This run uses the ASAP7 PDK with modified .lib files. The gates' delay, capacitance and power values were changed, so the results differ from those of the original ASAP7. The other PDK files (.lef, .gds, wire RC) are unchanged.

### config.mk
export PLATFORM = asap7
export DESIGN_NAME = pcie_dest_drain
export DESIGN_NICKNAME = d
export VERILOG_FILES = /design/src/rtl/pcie_dest_drain.sv
export SDC_FILE = /design/constraint.sdc
export NUM_CORES = 1
export LEC_CHECK = 0
export BUFFER_PORTS_ARGS = -buffer_cell BUFx2_ASAP7_75t_R
export CORE_MARGIN = 2.5
export CORE_UTILIZATION = 37
export CORNER = TC
export DETAILED_ROUTE_END_ITERATION = 8
export PLACE_DENSITY = 0.67
export SLEW_MARGIN = 40
export SYNTH_ARGS = -nofsm -noshare
export SYNTH_HDL_FRONTEND = slang
export SYNTH_SLANG_ARGS = --single-unit
export TC_NLDM_LIB_FILES = /design/modified/asap7sc7p5t_AO_RVT_TT_nldm_211120.lib /design/modified/asap7sc7p5t_INVBUF_RVT_TT_nldm_220122.lib /design/modified/asap7sc7p5t_OA_RVT_TT_nldm_211120.lib /design/modified/asap7sc7p5t_SIMPLE_RVT_TT_nldm_211120.lib /design/modified/asap7sc7p5t_SEQ_RVT_TT_nldm_220123.lib
### constraint.sdc
# times in ps, capacitances in fF
create_clock -name clk -period 227 [get_ports clk]
set_input_delay 11.35 -clock clk [delete_from_list [all_inputs] [get_ports clk]]
set_output_delay 11.35 -clock clk [all_outputs]
set_load 0.5 [all_outputs]
### src/rtl/pcie_dest_drain.sv
// pcie_dest_drain
//   Drains the two destination FIFOs (D0, D1) and presents the words to a
//   single sink over a valid/ready handshake. D0 and D1 are served round-robin
//   on ties, and a FIFO is never popped while its empty flag is set.
//   Pop in cycle N, FIFO data in N+1 (FETCH), valid_sink from N+2 (HOLD).
//
// Optional feature macro: DRAIN_COUNT_EN
//   defined   -> CNT_W parameter, cnt_D0/cnt_D1 ports and counters present
//   undefined -> counters removed; init only resets the round-robin pointer
//
// Ports:
//   clk, reset_L (async, active-low), init (sync clear of counters/pointer)
//   empty_D0/empty_D1, data_out0/data_out1 : FIFO status and read data
//   sink_ready                             : sink accepts data_sink
//   pop_D0/pop_D1                          : combinational FIFO pops
//   data_sink/valid_sink/dest_sink         : registered output word, source
//   idle_drain                             : IDLE with both FIFOs empty
//   cnt_D0/cnt_D1                          : words delivered per destination
module pcie_dest_drain #(
  parameter int DATA_W = 6
`ifdef DRAIN_COUNT_EN
  , parameter int CNT_W = 8
`endif
) (
  input  logic              clk,
  input  logic              reset_L,
  input  logic              init,
  input  logic              empty_D0,
  input  logic              empty_D1,
  input  logic [DATA_W-1:0] data_out0,
  input  logic [DATA_W-1:0] data_out1,
  input  logic              sink_ready,
  output logic              pop_D0,
  output logic              pop_D1,
  output logic [DATA_W-1:0] data_sink,
  output logic              valid_sink,
  output logic              dest_sink,
  output logic              idle_drain
`ifdef DRAIN_COUNT_EN
  , output logic [CNT_W-1:0] cnt_D0
  , output logic [CNT_W-1:0] cnt_D1
`endif
);

  typedef enum logic [1:0] {S_IDLE, S_FETCH, S_HOLD} state_t;

  state_t            state_q, state_d;
  logic              last_q, last_d;   // last-served destination (1 = D1)
  logic              sel_q, sel_d;     // destination popped, used in FETCH
  logic [DATA_W-1:0] data_q, data_d;
  logic              dest_q, dest_d;
  logic              pop_ok, pop0, pop1;

  // Pops are gated by reset_L so nothing is popped while held in reset,
  // even though the reset state (IDLE) would otherwise allow it.
  always_comb begin
    pop0   = 1'b0;
    pop1   = 1'b0;
    pop_ok = reset_L && ((state_q == S_IDLE) || ((state_q == S_HOLD) && sink_ready));
    if (pop_ok) begin
      case ({empty_D0, empty_D1})
        2'b01:   pop0 = 1'b1;
        2'b10:   pop1 = 1'b1;
        2'b00: begin
          pop0 = last_q;
          pop1 = ~last_q;
        end
        default: ;
      endcase
    end
  end

  always_comb begin
    state_d = state_q;
    last_d  = last_q;
    sel_d   = sel_q;
    data_d  = data_q;
    dest_d  = dest_q;
    if (pop0 || pop1) begin
      sel_d  = pop1;
      last_d = pop1;
    end
    if (init) last_d = 1'b1;
    case (state_q)
      S_IDLE:  if (pop0 || pop1) state_d = S_FETCH;
      S_FETCH: begin
        data_d  = sel_q ? data_out1 : data_out0;
        dest_d  = sel_q;
        state_d = S_HOLD;
      end
      S_HOLD:  if (sink_ready) state_d = (pop0 || pop1) ? S_FETCH : S_IDLE;
      default: state_d = S_IDLE;
    endcase
  end

  always_ff @(posedge clk or negedge reset_L) begin
    if (!reset_L) begin
      state_q <= S_IDLE;
      last_q  <= 1'b1;
      sel_q   <= 1'b0;
      data_q  <= '0;
      dest_q  <= 1'b0;
    end else begin
      state_q <= state_d;
      last_q  <= last_d;
      sel_q   <= sel_d;
      data_q  <= data_d;
      dest_q  <= dest_d;
    end
  end

  assign pop_D0     = pop0;
  assign pop_D1     = pop1;
  assign data_sink  = data_q;
  assign dest_sink  = dest_q;
  assign valid_sink = (state_q == S_HOLD);
  assign idle_drain = (state_q == S_IDLE) && empty_D0 && empty_D1;

`ifdef DRAIN_COUNT_EN
  logic [CNT_W-1:0] cnt0_q, cnt0_d, cnt1_q, cnt1_d;

  always_comb begin
    cnt0_d = cnt0_q;
    cnt1_d = cnt1_q;
    if (init) begin
      cnt0_d = '0;
      cnt1_d = '0;
    end else if ((state_q == S_HOLD) && sink_ready) begin
      if (dest_q) cnt1_d = cnt1_q + 1'b1;
      else        cnt0_d = cnt0_q + 1'b1;
    end
  end

  always_ff @(posedge clk or negedge reset_L) begin
    if (!reset_L) begin
      cnt0_q <= '0;
      cnt1_q <= '0;
    end else begin
      cnt0_q <= cnt0_d;
      cnt1_q <= cnt1_d;
    end
  end

  assign cnt_D0 = cnt0_q;
  assign cnt_D1 = cnt1_q;
`endif

endmodule

### asap7_excerpts/config.mk
# Excerpt of asap7/config.mk
# A value set with ?= is a default, which the design's own settings replace.
export DONT_USE_CELLS          = *x1p*_ASAP7* *xp*_ASAP7*
export DONT_USE_CELLS          += SDF* ICG*
export IO_PLACER_H             ?= M4
export IO_PLACER_V             ?= M5
export MIN_ROUTING_LAYER       ?= M2
export MIN_CLK_ROUTING_LAYER   ?= M4
export MAX_ROUTING_LAYER       ?= M7
### asap7_excerpts/tech.lef
# Excerpt of asap7/lef/asap7_tech_1x_201209.lef
LAYER M2
  TYPE ROUTING ;
  DIRECTION HORIZONTAL ;
  WIDTH 0.018 ;
  PITCH 0.045 0.036 ;
END M2
LAYER M3
  TYPE ROUTING ;
  DIRECTION VERTICAL ;
  PITCH 0.036 ;
  WIDTH 0.018 ;
END M3
LAYER M4
  TYPE ROUTING ;
  DIRECTION HORIZONTAL ;
  PITCH 0.048 ;
  WIDTH 0.024 ;
END M4
LAYER M5
  TYPE ROUTING ;
  DIRECTION VERTICAL ;
  PITCH 0.048 ;
  WIDTH 0.024 ;
END M5
LAYER M6
  TYPE ROUTING ;
  DIRECTION HORIZONTAL ;
  PITCH 0.064 ;
  WIDTH 0.032 ;
END M6
LAYER M7
  TYPE ROUTING ;
  DIRECTION VERTICAL ;
  PITCH 0.064 ;
  WIDTH 0.032 ;
  TYPE ROUTING ;
  DIRECTION VERTICAL ;
END M7
# Excerpt of asap7/lef/asap7sc7p5t_28_R_1x_220121a.lef
SITE asap7sc7p5t
  CLASS CORE ;
  SIZE 0.054 BY 0.270 ;
END asap7sc7p5t
### asap7_excerpts/setRC.tcl
# Excerpt of asap7/setRC.tcl
# kohm/um and fF/um, for estimates until the routed wires are extracted.
set_layer_rc -layer M2 -resistance 4.62311E-02 -capacitance 1.84542E-01
set_layer_rc -layer M3 -resistance 3.63251E-02 -capacitance 1.53955E-01
set_layer_rc -layer M4 -resistance 2.03083E-02 -capacitance 1.89434E-01
set_layer_rc -layer M5 -resistance 1.93005E-02 -capacitance 1.71593E-01
set_layer_rc -layer M6 -resistance 1.18619E-02 -capacitance 1.76146E-01
set_layer_rc -layer M7 -resistance 1.25311E-02 -capacitance 1.47030E-01
set_wire_rc -signal -resistance 3.23151E-02 -capacitance 1.73323E-01
set_wire_rc -clock -resistance 5.13971E-02 -capacitance 1.44549E-01
### asap7_excerpts/modified/cells.lib
/* modified .lib: these are not the original PDK's values */
/* Excerpt of the modified library that the flow read. It holds, for a selection of cell families,
   the type with the most total area after synthesis of the first run. It also covers part of the
   worst setup path after synthesis of the first run. Delay tables are given for some arcs of that
   path, cut to the rows and columns near its slews and loads. Of an arc's conditions, only those
   that set its delay on the path are kept. Further tables are examples, with their first few index
   points only. Units and nominal conditions, the same in each file, are given once. Other cells,
   attributes and tables are omitted. */
/* /design/modified/asap7sc7p5t_AO_RVT_TT_nldm_211120.lib (modified) */
library (asap7sc7p5t_AO_RVT_TT_nldm_211120) {
  delay_model : table_lookup;
  capacitive_load_unit (1,ff);
  leakage_power_unit : "1pW";
  time_unit : "1ps";
  voltage_unit : "1V";
  nom_voltage : 0.7;
  lu_table_template (delay_template_7x7_x1) {
    variable_1 : input_net_transition;
    variable_2 : total_output_net_capacitance;
  }
  power_lut_template (power_template_7x7_x1) {
    variable_1 : input_transition_time;
    variable_2 : total_output_net_capacitance;
  }
  cell (AO21x1_ASAP7_75t_R) {
    area : 0.08748;
    leakage_power () {
      value : 183.213;
    }
    pin (Y) {
      direction : output;
      function : "(A1 * A2) + (B)";
      internal_power () {
        related_pin : "B";
        when : "(!A1 * !A2)";
        rise_power (power_template_7x7_x1) {
          index_1 ("5, 10");
          index_2 ("0.72, 1.44, 2.88");
          values ( \
            "0.111179, 0.115639, 0.11929", \
            "0.106603, 0.110811, 0.114596" \
          );
        }
      }
    }
    pin (A1) {
      direction : input;
      capacitance : 0.556025;
    }
    pin (A2) {
      direction : input;
      capacitance : 0.57002;
    }
    pin (B) {
      direction : input;
      capacitance : 0.570737;
    }
  }
  cell (AO221x2_ASAP7_75t_R) {
    area : 0.16038;
    pin (Y) {
      direction : output;
      function : "(A1 * A2) + (B1 * B2) + (C)";
      timing () {
        related_pin : "A2";
        timing_sense : positive_unate;
        timing_type : combinational;
        when : "(A1 * !B1 * !B2 * !C)";
        cell_rise (delay_template_7x7_x1) {
          index_1 ("20, 40, 80");
          index_2 ("1.44, 2.88");
          values ( \
            "47.1445, 52.8329", \
            "53.7439, 59.2613", \
            "64.5829, 70.4432" \
          );
        }
      }
    }
    pin (A1) {
      direction : input;
      capacitance : 0.47135;
    }
    pin (A2) {
      direction : input;
      capacitance : 0.437134;
    }
    pin (B1) {
      direction : input;
      capacitance : 0.517559;
    }
    pin (B2) {
      direction : input;
      capacitance : 0.484716;
    }
    pin (C) {
      direction : input;
      capacitance : 0.481283;
    }
  }
}
/* /design/modified/asap7sc7p5t_INVBUF_RVT_TT_nldm_220122.lib (modified) */
library (asap7sc7p5t_INVBUF_RVT_TT_nldm_211120) {
  lu_table_template (delay_template_7x7_x1) {
    variable_1 : input_net_transition;
    variable_2 : total_output_net_capacitance;
  }
  cell (BUFx2_ASAP7_75t_R) {
    area : 0.0729;
    leakage_power () {
      value : 139.155;
    }
    pin (Y) {
      direction : output;
      function : "A";
      timing () {
        related_pin : "A";
        timing_sense : positive_unate;
        timing_type : combinational;
        cell_rise (delay_template_7x7_x1) {
          index_1 ("5, 10, 20");
          index_2 ("1.44, 2.88, 5.76");
          values ( \
            "11.9974, 14.3463, 18.579", \
            "13.2567, 15.5563, 19.8666", \
            "15.5454, 17.8605, 22.0746" \
          );
        }
      }
    }
    pin (A) {
      direction : input;
      capacitance : 0.694563;
    }
  }
  cell (INVx1_ASAP7_75t_R) {
    area : 0.04374;
    leakage_power () {
      value : 58.321;
    }
    pin (Y) {
      direction : output;
      function : "!A";
      timing () {
        related_pin : "A";
        timing_sense : negative_unate;
        timing_type : combinational;
        cell_rise (delay_template_7x7_x1) {
          index_1 ("5, 10, 20");
          index_2 ("0.72, 1.44");
          values ( \
            "6.14736, 8.75871", \
            "7.74243, 10.3382", \
            "10.3179, 13.5891" \
          );
        }
      }
    }
    pin (A) {
      direction : input;
      capacitance : 0.675722;
    }
  }
}
/* /design/modified/asap7sc7p5t_OA_RVT_TT_nldm_211120.lib (modified) */
library (asap7sc7p5t_OA_RVT_TT_nldm_211120) {
  lu_table_template (delay_template_7x7_x1) {
    variable_1 : input_net_transition;
    variable_2 : total_output_net_capacitance;
  }
  power_lut_template (power_template_7x7_x1) {
    variable_1 : input_transition_time;
    variable_2 : total_output_net_capacitance;
  }
  cell (OA211x2_ASAP7_75t_R) {
    area : 0.11664;
    pin (Y) {
      direction : output;
      function : "(A1 * B * C) + (A2 * B * C)";
      timing () {
        related_pin : "C";
        timing_sense : positive_unate;
        timing_type : combinational;
        when : "(A1 * A2 * B)";
        cell_fall (delay_template_7x7_x1) {
          index_1 ("20, 40");
          index_2 ("1.44, 2.88, 5.76, 11.52");
          values ( \
            "31.578, 34.6336, 39.4412, 47.5276", \
            "37.3305, 40.3816, 45.2187, 53.3156" \
          );
        }
      }
    }
    pin (A1) {
      direction : input;
      capacitance : 0.693091;
    }
    pin (A2) {
      direction : input;
      capacitance : 0.734009;
    }
    pin (B) {
      direction : input;
      capacitance : 0.559213;
    }
    pin (C) {
      direction : input;
      capacitance : 0.574325;
    }
  }
  cell (OA21x2_ASAP7_75t_R) {
    area : 0.10206;
    leakage_power () {
      value : 154.705;
    }
    pin (Y) {
      direction : output;
      function : "(A1 * B) + (A2 * B)";
      internal_power () {
        related_pin : "B";
        when : "(!A1 * A2)";
        rise_power (power_template_7x7_x1) {
          index_1 ("5, 10, 20");
          index_2 ("1.44, 2.88, 5.76");
          values ( \
            "0.140738, 0.147539, 0.15444", \
            "0.137738, 0.144334, 0.151411", \
            "0.134347, 0.137401, 0.145087" \
          );
        }
      }
    }
    pin (A1) {
      direction : input;
      capacitance : 0.787651;
    }
    pin (A2) {
      direction : input;
      capacitance : 0.830545;
    }
    pin (B) {
      direction : input;
      capacitance : 0.813169;
    }
  }
}
/* /design/modified/asap7sc7p5t_SIMPLE_RVT_TT_nldm_211120.lib (modified) */
library (asap7sc7p5t_SIMPLE_RVT_TT_nldm_211120) {
  lu_table_template (delay_template_7x7_x1) {
    variable_1 : input_net_transition;
    variable_2 : total_output_net_capacitance;
  }
  cell (AND2x2_ASAP7_75t_R) {
    area : 0.08748;
    leakage_power () {
      value : 155.777;
    }
    pin (Y) {
      direction : output;
      function : "(A * B)";
      timing () {
        related_pin : "A";
        timing_sense : positive_unate;
        timing_type : combinational;
        cell_rise (delay_template_7x7_x1) {
          index_1 ("5, 10");
          index_2 ("1.44, 2.88");
          values ( \
            "13.7351, 16.2679", \
            "14.5913, 17.1164" \
          );
        }
      }
    }
    pin (A) {
      direction : input;
      capacitance : 0.478493;
    }
    pin (B) {
      direction : input;
      capacitance : 0.521059;
    }
  }
  cell (NAND2x1_ASAP7_75t_R) {
    area : 0.08748;
    leakage_power () {
      value : 77.5502;
    }
    pin (Y) {
      direction : output;
      function : "(!A) + (!B)";
      timing () {
        related_pin : "B";
        timing_sense : negative_unate;
        timing_type : combinational;
        cell_rise (delay_template_7x7_x1) {
          index_1 ("5, 10, 20");
          index_2 ("1.44, 2.88, 5.76");
          values ( \
            "14.1236, 21.3332, 35.4547", \
            "16.1974, 23.422, 37.6284", \
            "20.6393, 27.8613, 42.005" \
          );
        }
      }
    }
    pin (A) {
      direction : input;
      capacitance : 1.41596;
    }
    pin (B) {
      direction : input;
      capacitance : 1.41617;
    }
  }
  cell (NOR2x1_ASAP7_75t_R) {
    area : 0.08748;
    leakage_power () {
      value : 79.6009;
    }
    pin (Y) {
      direction : output;
      function : "(!A * !B)";
      timing () {
        related_pin : "A";
        timing_sense : negative_unate;
        timing_type : combinational;
        cell_rise (delay_template_7x7_x1) {
          index_1 ("5, 10");
          index_2 ("0.72, 1.44, 2.88");
          values ( \
            "7.88173, 10.2644, 14.9582", \
            "9.15863, 11.5601, 16.2783" \
          );
        }
      }
    }
    pin (A) {
      direction : input;
      capacitance : 1.14155;
    }
    pin (B) {
      direction : input;
      capacitance : 1.15959;
    }
  }
  cell (OR3x1_ASAP7_75t_R) {
    area : 0.08748;
    leakage_power () {
      value : 80.0171;
    }
    pin (Y) {
      direction : output;
      function : "(A) + (B) + (C)";
      timing () {
        related_pin : "A";
        timing_sense : positive_unate;
        timing_type : combinational;
        cell_rise (delay_template_7x7_x1) {
          index_1 ("5, 10");
          index_2 ("0.72, 1.44");
          values ( \
            "12.3734, 15.2195", \
            "13.9318, 16.7725" \
          );
        }
      }
    }
    pin (A) {
      direction : input;
      capacitance : 0.721641;
    }
    pin (B) {
      direction : input;
      capacitance : 0.674736;
    }
    pin (C) {
      direction : input;
      capacitance : 0.675085;
    }
  }
  cell (TIEHIx1_ASAP7_75t_R) {
    area : 0.04374;
    leakage_power () {
      value : 1.40293;
    }
    pin (H) {
      direction : output;
      function : "1";
    }
  }
}
/* /design/modified/asap7sc7p5t_SEQ_RVT_TT_nldm_220123.lib (modified) */
library (asap7sc7p5t_SEQ_RVT_TT_nldm_220123) {
  lu_table_template (delay_template_7x7) {
    variable_1 : input_net_transition;
    variable_2 : total_output_net_capacitance;
  }
  power_lut_template (passive_power_template_7x1) {
    variable_1 : input_transition_time;
  }
  cell (DFFASRHQNx1_ASAP7_75t_R) {
    area : 0.37908;
    leakage_power () {
      value : 297.212;
    }
    pin (QN) {
      direction : output;
      function : "IQN";
      timing () {
        related_pin : "CLK";
        timing_sense : non_unate;
        timing_type : rising_edge;
        cell_fall (delay_template_7x7) {
          index_1 ("5, 10, 20");
          index_2 ("1.44, 2.88, 5.76");
          values ( \
            "56.9703, 65.8718, 79.0324", \
            "58.6607, 67.5665, 80.727", \
            "61.9526, 70.8601, 84.0229" \
          );
        }
      }
    }
    pin (CLK) {
      direction : input;
      capacitance : 0.518447;
      internal_power () {
        when : "(!D * !RESETN * !SETN * !QN)";
        rise_power (passive_power_template_7x1) {
          index_1 ("5, 10");
          values ( \
            "0.325757, 0.322212" \
          );
        }
      }
    }
    pin (D) {
      direction : input;
      capacitance : 0.62908;
    }
    pin (RESETN) {
      direction : input;
      capacitance : 0.828565;
    }
    pin (SETN) {
      direction : input;
      capacitance : 1.20898;
    }
    ff (IQN,IQNN) {
      clear : "!SETN";
      clocked_on : "CLK";
      next_state : "!D";
      preset : "!RESETN";
    }
  }
}
(results with the modified .lib)
The excerpt's cells in the synthesized netlist of the first run
- instances and area (cell ; count ; total area (um2)):
    DFFASRHQNx1 ; 11 ; 4.170
    AO21x1 ; 13 ; 1.137
    OA21x2 ; 8 ; 0.816
    AND2x2 ; 7 ; 0.612
    INVx1 ; 11 ; 0.481
    NAND2x1 ; 3 ; 0.262
    OA211x2 ; 2 ; 0.233
    NOR2x1 ; 2 ; 0.175
    AO221x2 ; 1 ; 0.160
    OR3x1 ; 1 ; 0.087
    BUFx2 ; 1 ; 0.073
    TIEHIx1 ; 1 ; 0.044
    types not in the excerpt (3) ; 3 ; 0.277
    all cells ; 64 ; 8.529

Slew, load and delay along the worst setup path after synthesis of the first run
No wires, ideal clock.
- kind: reg-to-reg
- launch clock arrival: 0.0 ps
- arcs (cell ; timing arc ; transitions ; input transition (ps) ; load capacitance (fF) ; cell delay (ps) ; arrival at the output (ps)):
    DFFASRHQNx1 ; CLK to QN ; rise to fall ; 0.0 ; 2.40 ; 61.2 ; 61.2
    OA211x2 ; C to Y ; fall to fall ; 34.0 ; 3.26 ; 39.3 ; 100.5
    NAND2x1 ; B to Y ; fall to rise ; 16.3 ; 2.11 ; 22.4 ; 122.8
    AO221x2 ; A2 to Y ; rise to rise ; 31.8 ; 0.63 ; 47.9 ; 170.7
- data arrival time: 170.7 ps
- data required time: 202.5 ps
- setup slack: 31.8 ps

(results with the modified .lib)
==> metrics, run 1 <==
first-pass GRT wire length 364 µm; worst r2r src state_q[0]$_DFFE_PN0P_; H-tree Lvls 1; Worst Setup End Kind output pin; VDD IR max 6.79 mV; Slew Viols, Final 0; Switching Power 0.0799 mW; routed length on M4 33 µm; Register-to-Register Path Depth 3; FMAX 4920 MHz; DR DRC count 0; Final Worst Setup Slack 23.6 ps; Critical Path Fanout Max 4; WP data required 216 ps; FF-to-FF End state_q[1]$_DFFE_PN0P_; syn avg cell area 0.133 µm²; Inserted Clock Buffers 3; Setup Fix Bufs, Post-CTS 0; LEAKAGE 8.78 nW; Total GRT Usage 3.01%; full die area 96.1 µm²; via count 735; # IOs 29; share of layout cells above drive strength 1 51.4%; DR top layer M5; worst hold path endpoint state_q[1]$_DFFE_PN0P_; CTS Root Cell BUFx2; ANT nets after route 0; synth-to-layout area growth 46.5%; Clock power frac 14.9%; n_diodes 0; status finished clean; Fin Clk Skew 1.75 ps; Tcrit/Tclk final 89.6%; total congestion overflow 0; post-synthesis cell count 64; YS warnings 1; CTS tree done; Power per Cell Area 21100 nW/µm²; Crit path largest cell delay 68 ps; CP arrival 192 ps; Cell Chain, Critical Path OA211x2, NAND2x1, NOR2x1, BUFx2; register area share after synthesis 48.9%; Clock transition at path regs 16 ps; Slowest-stage cell, CP DFFASRHQNx1; Slew Limit Headroom 69.6%; starting density of the core 39.1%; CP Launch Type flop; combinational fraction of design power 43.4%; Yosys reg bits 11; filler cell count 162; routed vias/inst 5.14; Worst Tran Pin Value 97.4 ps; M3 WL 90 µm; max cap viols 0; Post-Syn Area 8.53 µm²; Hold Crit Depth 3; sequential share of power 41.7%; DIE WIDTH 9.80 µm; vias in the first global route 729; Final Hold Fails 0; pre-CTS WS 23.0 ps; crit path time final 203 ps; Total Neg Setup Slack 0 ps; distinct cell type count after synthesis 15; DRT M2 WL 84 µm; switch share 30.3%; unrepaired setup endpoints after global routing no; pin count of the biggest net entering global routing 12; Sink Count 11; drt pass-1 iters 2; Die Ht 9.80 µm; row count 17; Worst-Skew Late Latency 29 ps; RD Place Congestion 0.478; final net count 128; Routed WL per cell 1.60 µm; Core Area 21.8 µm²; Port Buffers 28; hold_sp sink_ready; setup violators final 0; WL final 229 µm; critical path class reg2out; Internal 0.184 mW; initial drt markers 24; r2r setup slk 24 ps; hpwl dp 186 µm; Clock Path Buffers 2; HP Class in2reg
==> metrics by stage <==
stage,std cells,hold WS [ps],area (µm²),utilization [%],total power [mW]
finish,143,3.54,12.5,57.3,0.263
detailed placement,136,10.1,12.0,55.1,0.227
global placement,136,9.90,12.0,55.1,0.226
global route,143,4.29,12.5,57.3,0.274
floorplan,74,-14.8,8.97,-,0.184
CTS,143,3.52,12.5,57.3,0.266
==> cells in the final DEF, fill, tap and decap left out, drive strengths merged <==
cell        n
BUF        35
AO21       14
INV        13
DFFASRHQN  11
TIEHI      11
OA21        8
AND2        7
NAND2       3
NOR2        2
OA211       2
AND4        1
OR3         1
AO221       1
==> critical path: cells and delay by family, from the launching register on <==
| kind | cells | cell delay (ps) |
|---|---|---|
| compound gates | 1 | 40 |
| simple gates | 2 | 39 |
| buf+inv | 1 | 15 |
| flops | 1 | 68 |
==> cells in the mapped netlist, drive strengths merged <==
| library cell | count | share of area, % |
|---|---|---|
| AO221 | 1 | 1.9 |
| INV | 12 | 6.3 |
| NAND2 | 3 | 3.1 |
| DFFASRHQN | 11 | 49 |
| TIEHI | 1 | 0.51 |
| OA211 | 2 | 2.7 |
| AO21 | 14 | 15 |
| AND4 | 1 | 1.4 |
| OR3 | 1 | 1.0 |
| NOR2 | 2 | 2.1 |
| BUF | 1 | 0.85 |
| OA21 | 8 | 9.6 |
| AND2 | 7 | 7.2 |
==> what timing repair did <==
item / CTS / global route
hold endpoints to repair: 11 / 0
resized for setup: 0 / 0
hold buffers: 3 / 0
==> how the worst max path moves through the flow <==
stage                                 startpoint                     end
final                     state_q[0]$_DFFE_PN0P_                  pop_D0
after global routing      state_q[0]$_DFFE_PN0P_  state_q[1]$_DFFE_PN0P_
after CTS                 state_q[0]$_DFFE_PN0P_                  pop_D0
after detailed placement  state_q[0]$_DFFE_PN0P_      last_q$_DFFE_PN1P_
after global placement    state_q[0]$_DFFE_PN0P_      last_q$_DFFE_PN1P_
after floorplan           state_q[0]$_DFFE_PN0P_      last_q$_DFFE_PN1P_
==> power by group through the flow <==
stage	Combinational [mW]	Clock [mW]	Sequential, mW
after floorplan	0.0738	0	0.111
after global placement	0.115	0	0.111
after detailed placement	0.115	0	0.112
after CTS	0.117	0.0396	0.110
after global routing	0.121	0.0423	0.111
final	0.114	0.0393	0.110
==> cells by family (layout without fill, tap and decap cells) <==
logic type,after synthesis,after routing,share of synthesized area (%)
flops,11,11,48.9
buf+inv,13,48,7.18
compound gates,25,25,28.7
other cells,1,11,0.513
simple gates,14,14,14.7
==> state kept, by name, indices dropped and copies added, names as in the netlist <==
name       count
data_sink      6
dest_sink      1
last_q         1
sel_q          1
state_q        2
==> final cells by class <==
type                    instances  area, µm²  share of cell area (%)
flip-flops and latches         11       4.17                    33.4
multi-input cells              39       3.70                    29.6
repair buffers                 32       2.35                    18.8
well taps                      34      0.991                    7.93
inverters                      12      0.539                    4.32
tie cells                      11      0.481                    3.85
clock buffers                   3      0.219                    1.75
clock inverters                 1     0.0437                   0.350
==> routing by layer <==
layer | vias up | global-route usage (%)
M1 | 288 | -
M6 | 0 | 0
M3 | 49 | 5.09
M5 | 0 | 2.01
M7 | - | 0
M4 | 17 | 2.32
M2 | 381 | 5.57
(Power assumes the default switching activity.)
==> run 2, diff against run 1 <==
- BUFFER_PORTS_ARGS: -buffer_cell BUFx2_ASAP7_75t_R -> not set
- CORE_UTILIZATION: 37 -> 30
- DONT_BUFFER_PORTS: not set -> 1
- PLACE_DENSITY: 0.67 -> 0.48
(results with the modified .lib)
==> run 2 against run 1 <==
  * Non-clock buffer count shrank 23
  * Global-route usage is 0.32 points lower
  * Setup slack improved by 3.0 ps
  * Sequential cell count stayed put
  * Largest cell class unchanged
  * Fmax grew 1.5%
  * Clock-buffer cell count did not move
  * Die area is 11% higher
  * Worst hold slack worse by 1.9 ps
  * Via count is 12% lower
==> metrics, run 2 (synthesis gave the netlist of run 1 again) <==
status finished clean; Worst Tran Pin Value 96.9 ps; Clock transition at path regs 16 ps; VDD IR max 6.87 mV; Hold Crit Depth 3; Total Neg Setup Slack 0 ps; initial drt markers 3; WP data required 240 ps; via count 644; area of the multi-input gates 3.70 µm²; total power 0.236 mW; Slew Limit Headroom 69.7%; first-pass GRT wire length 347 µm; Port Buffers 0; RD Place Congestion 0.485; r2r setup slk 27 ps; max reg flops 6; Util after Layout 40.3%; LEAKAGE 7.04 nW; CP Launch Type flop; starting density of the core 31.4%; Final Hold Fails 0; worst r2r src state_q[0]$_DFFE_PN0P_; Internal 0.163 mW; unrepaired setup endpoints after global routing no; Slew Viols, Final 0; filler cell count 150; drt pass-1 iters 2; setup violators final 0; sequential share of power 46.4%; Die Ht 10.3 µm; HP Class in2reg; CP arrival 213 ps; commonest non-fill, non-tap cells in the layout AO21x1, INVx1, BUFx2, DFFASRHQNx1, TIEHIx1; switch share 31.2%; FF-to-FF End last_q$_DFFE_PN1P_; WL final 233 µm; max cap viols 0; FMAX 4990 MHz; DR DRC count 0; DIE WIDTH 10.3 µm; total congestion overflow 0; register area 4.17 µm²; crit path time final 200 ps; routed vias/inst 5.19; Switching Power 0.0737 mW; Power per Cell Area 21600 nW/µm²; worst hold path endpoint state_q[1]$_DFFE_PN0P_; Core Area 27.1 µm²; Fin Clk Skew 1.78 ps; Critical Path Fanout Max 4; full die area 107 µm²; # IOs 29; H-tree Lvls 1; vias in the first global route 644; synth-to-layout area growth 28.2%; row count 19; combinational fraction of design power 36.8%; critical path class reg2reg; hpwl dp 187 µm; commonest non-fill, non-tap cell in the layout AO21x1; Inserted Clock Buffers 3; ANT nets after route 0; Clock power frac 16.7%; Worst Setup End Kind flop; final net count 105; Total GRT Usage 2.68%; pin count of the biggest net entering global routing 12; Worst-Skew Late Latency 29 ps; Register-to-Register Path Depth 3; CTS tree done; hold_sp sink_ready; Routed WL per cell 1.88 µm; Tcrit/Tclk final 88.3%; share of layout cells above drive strength 1 38.4%; n_diodes 0; Clock Path Buffers 2; CTS Root Cell BUFx2; Sink Count 11
run 2: cell types whose count changed in the layout (fill, tap and decap cells not counted), sizes merged:
| cell | before | now |
|---|---|---|
| BUF | 35 | 12 |
run 2: per-layer routing:
layer	global-route usage (%)	routed length (µm)	up-vias
M4	2.81	36	19
M2	4.11	70	343
M6	0	0	0
M3	4.99	103	40
M1	-	-	242
M5	1.42	23	0
M7	0	0	-
run 2: repair_timing:
| action | in CTS | in global routing |
|---|---|---|
| endpoints found under the hold margin | 14 | 0 |
| gates resized for setup | 0 | 0 |
| setup buffers | 0 | 0 |
| hold buffers | 8 | 0 |
run 2: worst max path at each step:
stage	slack, ps	cells past startpoint	to	startpoint
after floorplan	32	3	last_q$_DFFE_PN1P_	state_q[0]$_DFFE_PN0P_
after global placement	28	3	last_q$_DFFE_PN1P_	state_q[0]$_DFFE_PN0P_
after detailed placement	23	3	last_q$_DFFE_PN1P_	state_q[0]$_DFFE_PN0P_
after CTS	28	3	state_q[1]$_DFFE_PN0P_	state_q[0]$_DFFE_PN0P_
after global routing	20	3	state_q[1]$_DFFE_PN0P_	state_q[0]$_DFFE_PN0P_
final	27	3	last_q$_DFFE_PN1P_	state_q[0]$_DFFE_PN0P_
run 2: worst max-delay path: stages, from the launching register on:
cell and delay, ps:
DFFASRHQNx1 68, OA211x2 41, NAND2x1 25, AO221x2 49
run 2: cell type report:
type | instances | area share, %
Sequential cell | 11 | 38.1
Clock inverter | 1 | 0.400
Multi-Input combinational cell | 39 | 33.9
Tie cell | 11 | 4.40
Tap cell | 38 | 10.1
Inverter | 12 | 4.93
Clock buffer | 3 | 2.00
Timing Repair Buffer | 9 | 6.13
run 2: per-stage QoR:
| step | std cells | hold slack, ps | setup slack [ps] | area, µm² |
|---|---|---|---|---|
| floorplan | 74 | -14.8 | 31.8 | 8.97 |
| global placement | 112 | -12.5 | 28.1 | 10.1 |
| detailed placement | 112 | -12.3 | 23.4 | 10.1 |
| CTS | 124 | 1.39 | 27.5 | 10.9 |
| global route | 124 | 1.59 | 20.5 | 10.9 |
| finish | 124 | 1.61 | 26.5 | 10.9 |
run 2: power by group through the flow:
stage / logic, mW / clock network, mW / registers, mW
floorplan: 0.0738 / 0 / 0.111
global placement: 0.0851 / 0 / 0.112
detailed placement: 0.0849 / 0 / 0.112
CTS: 0.0896 / 0.0397 / 0.110
global route: 0.0935 / 0.0419 / 0.111
finish: 0.0871 / 0.0396 / 0.110
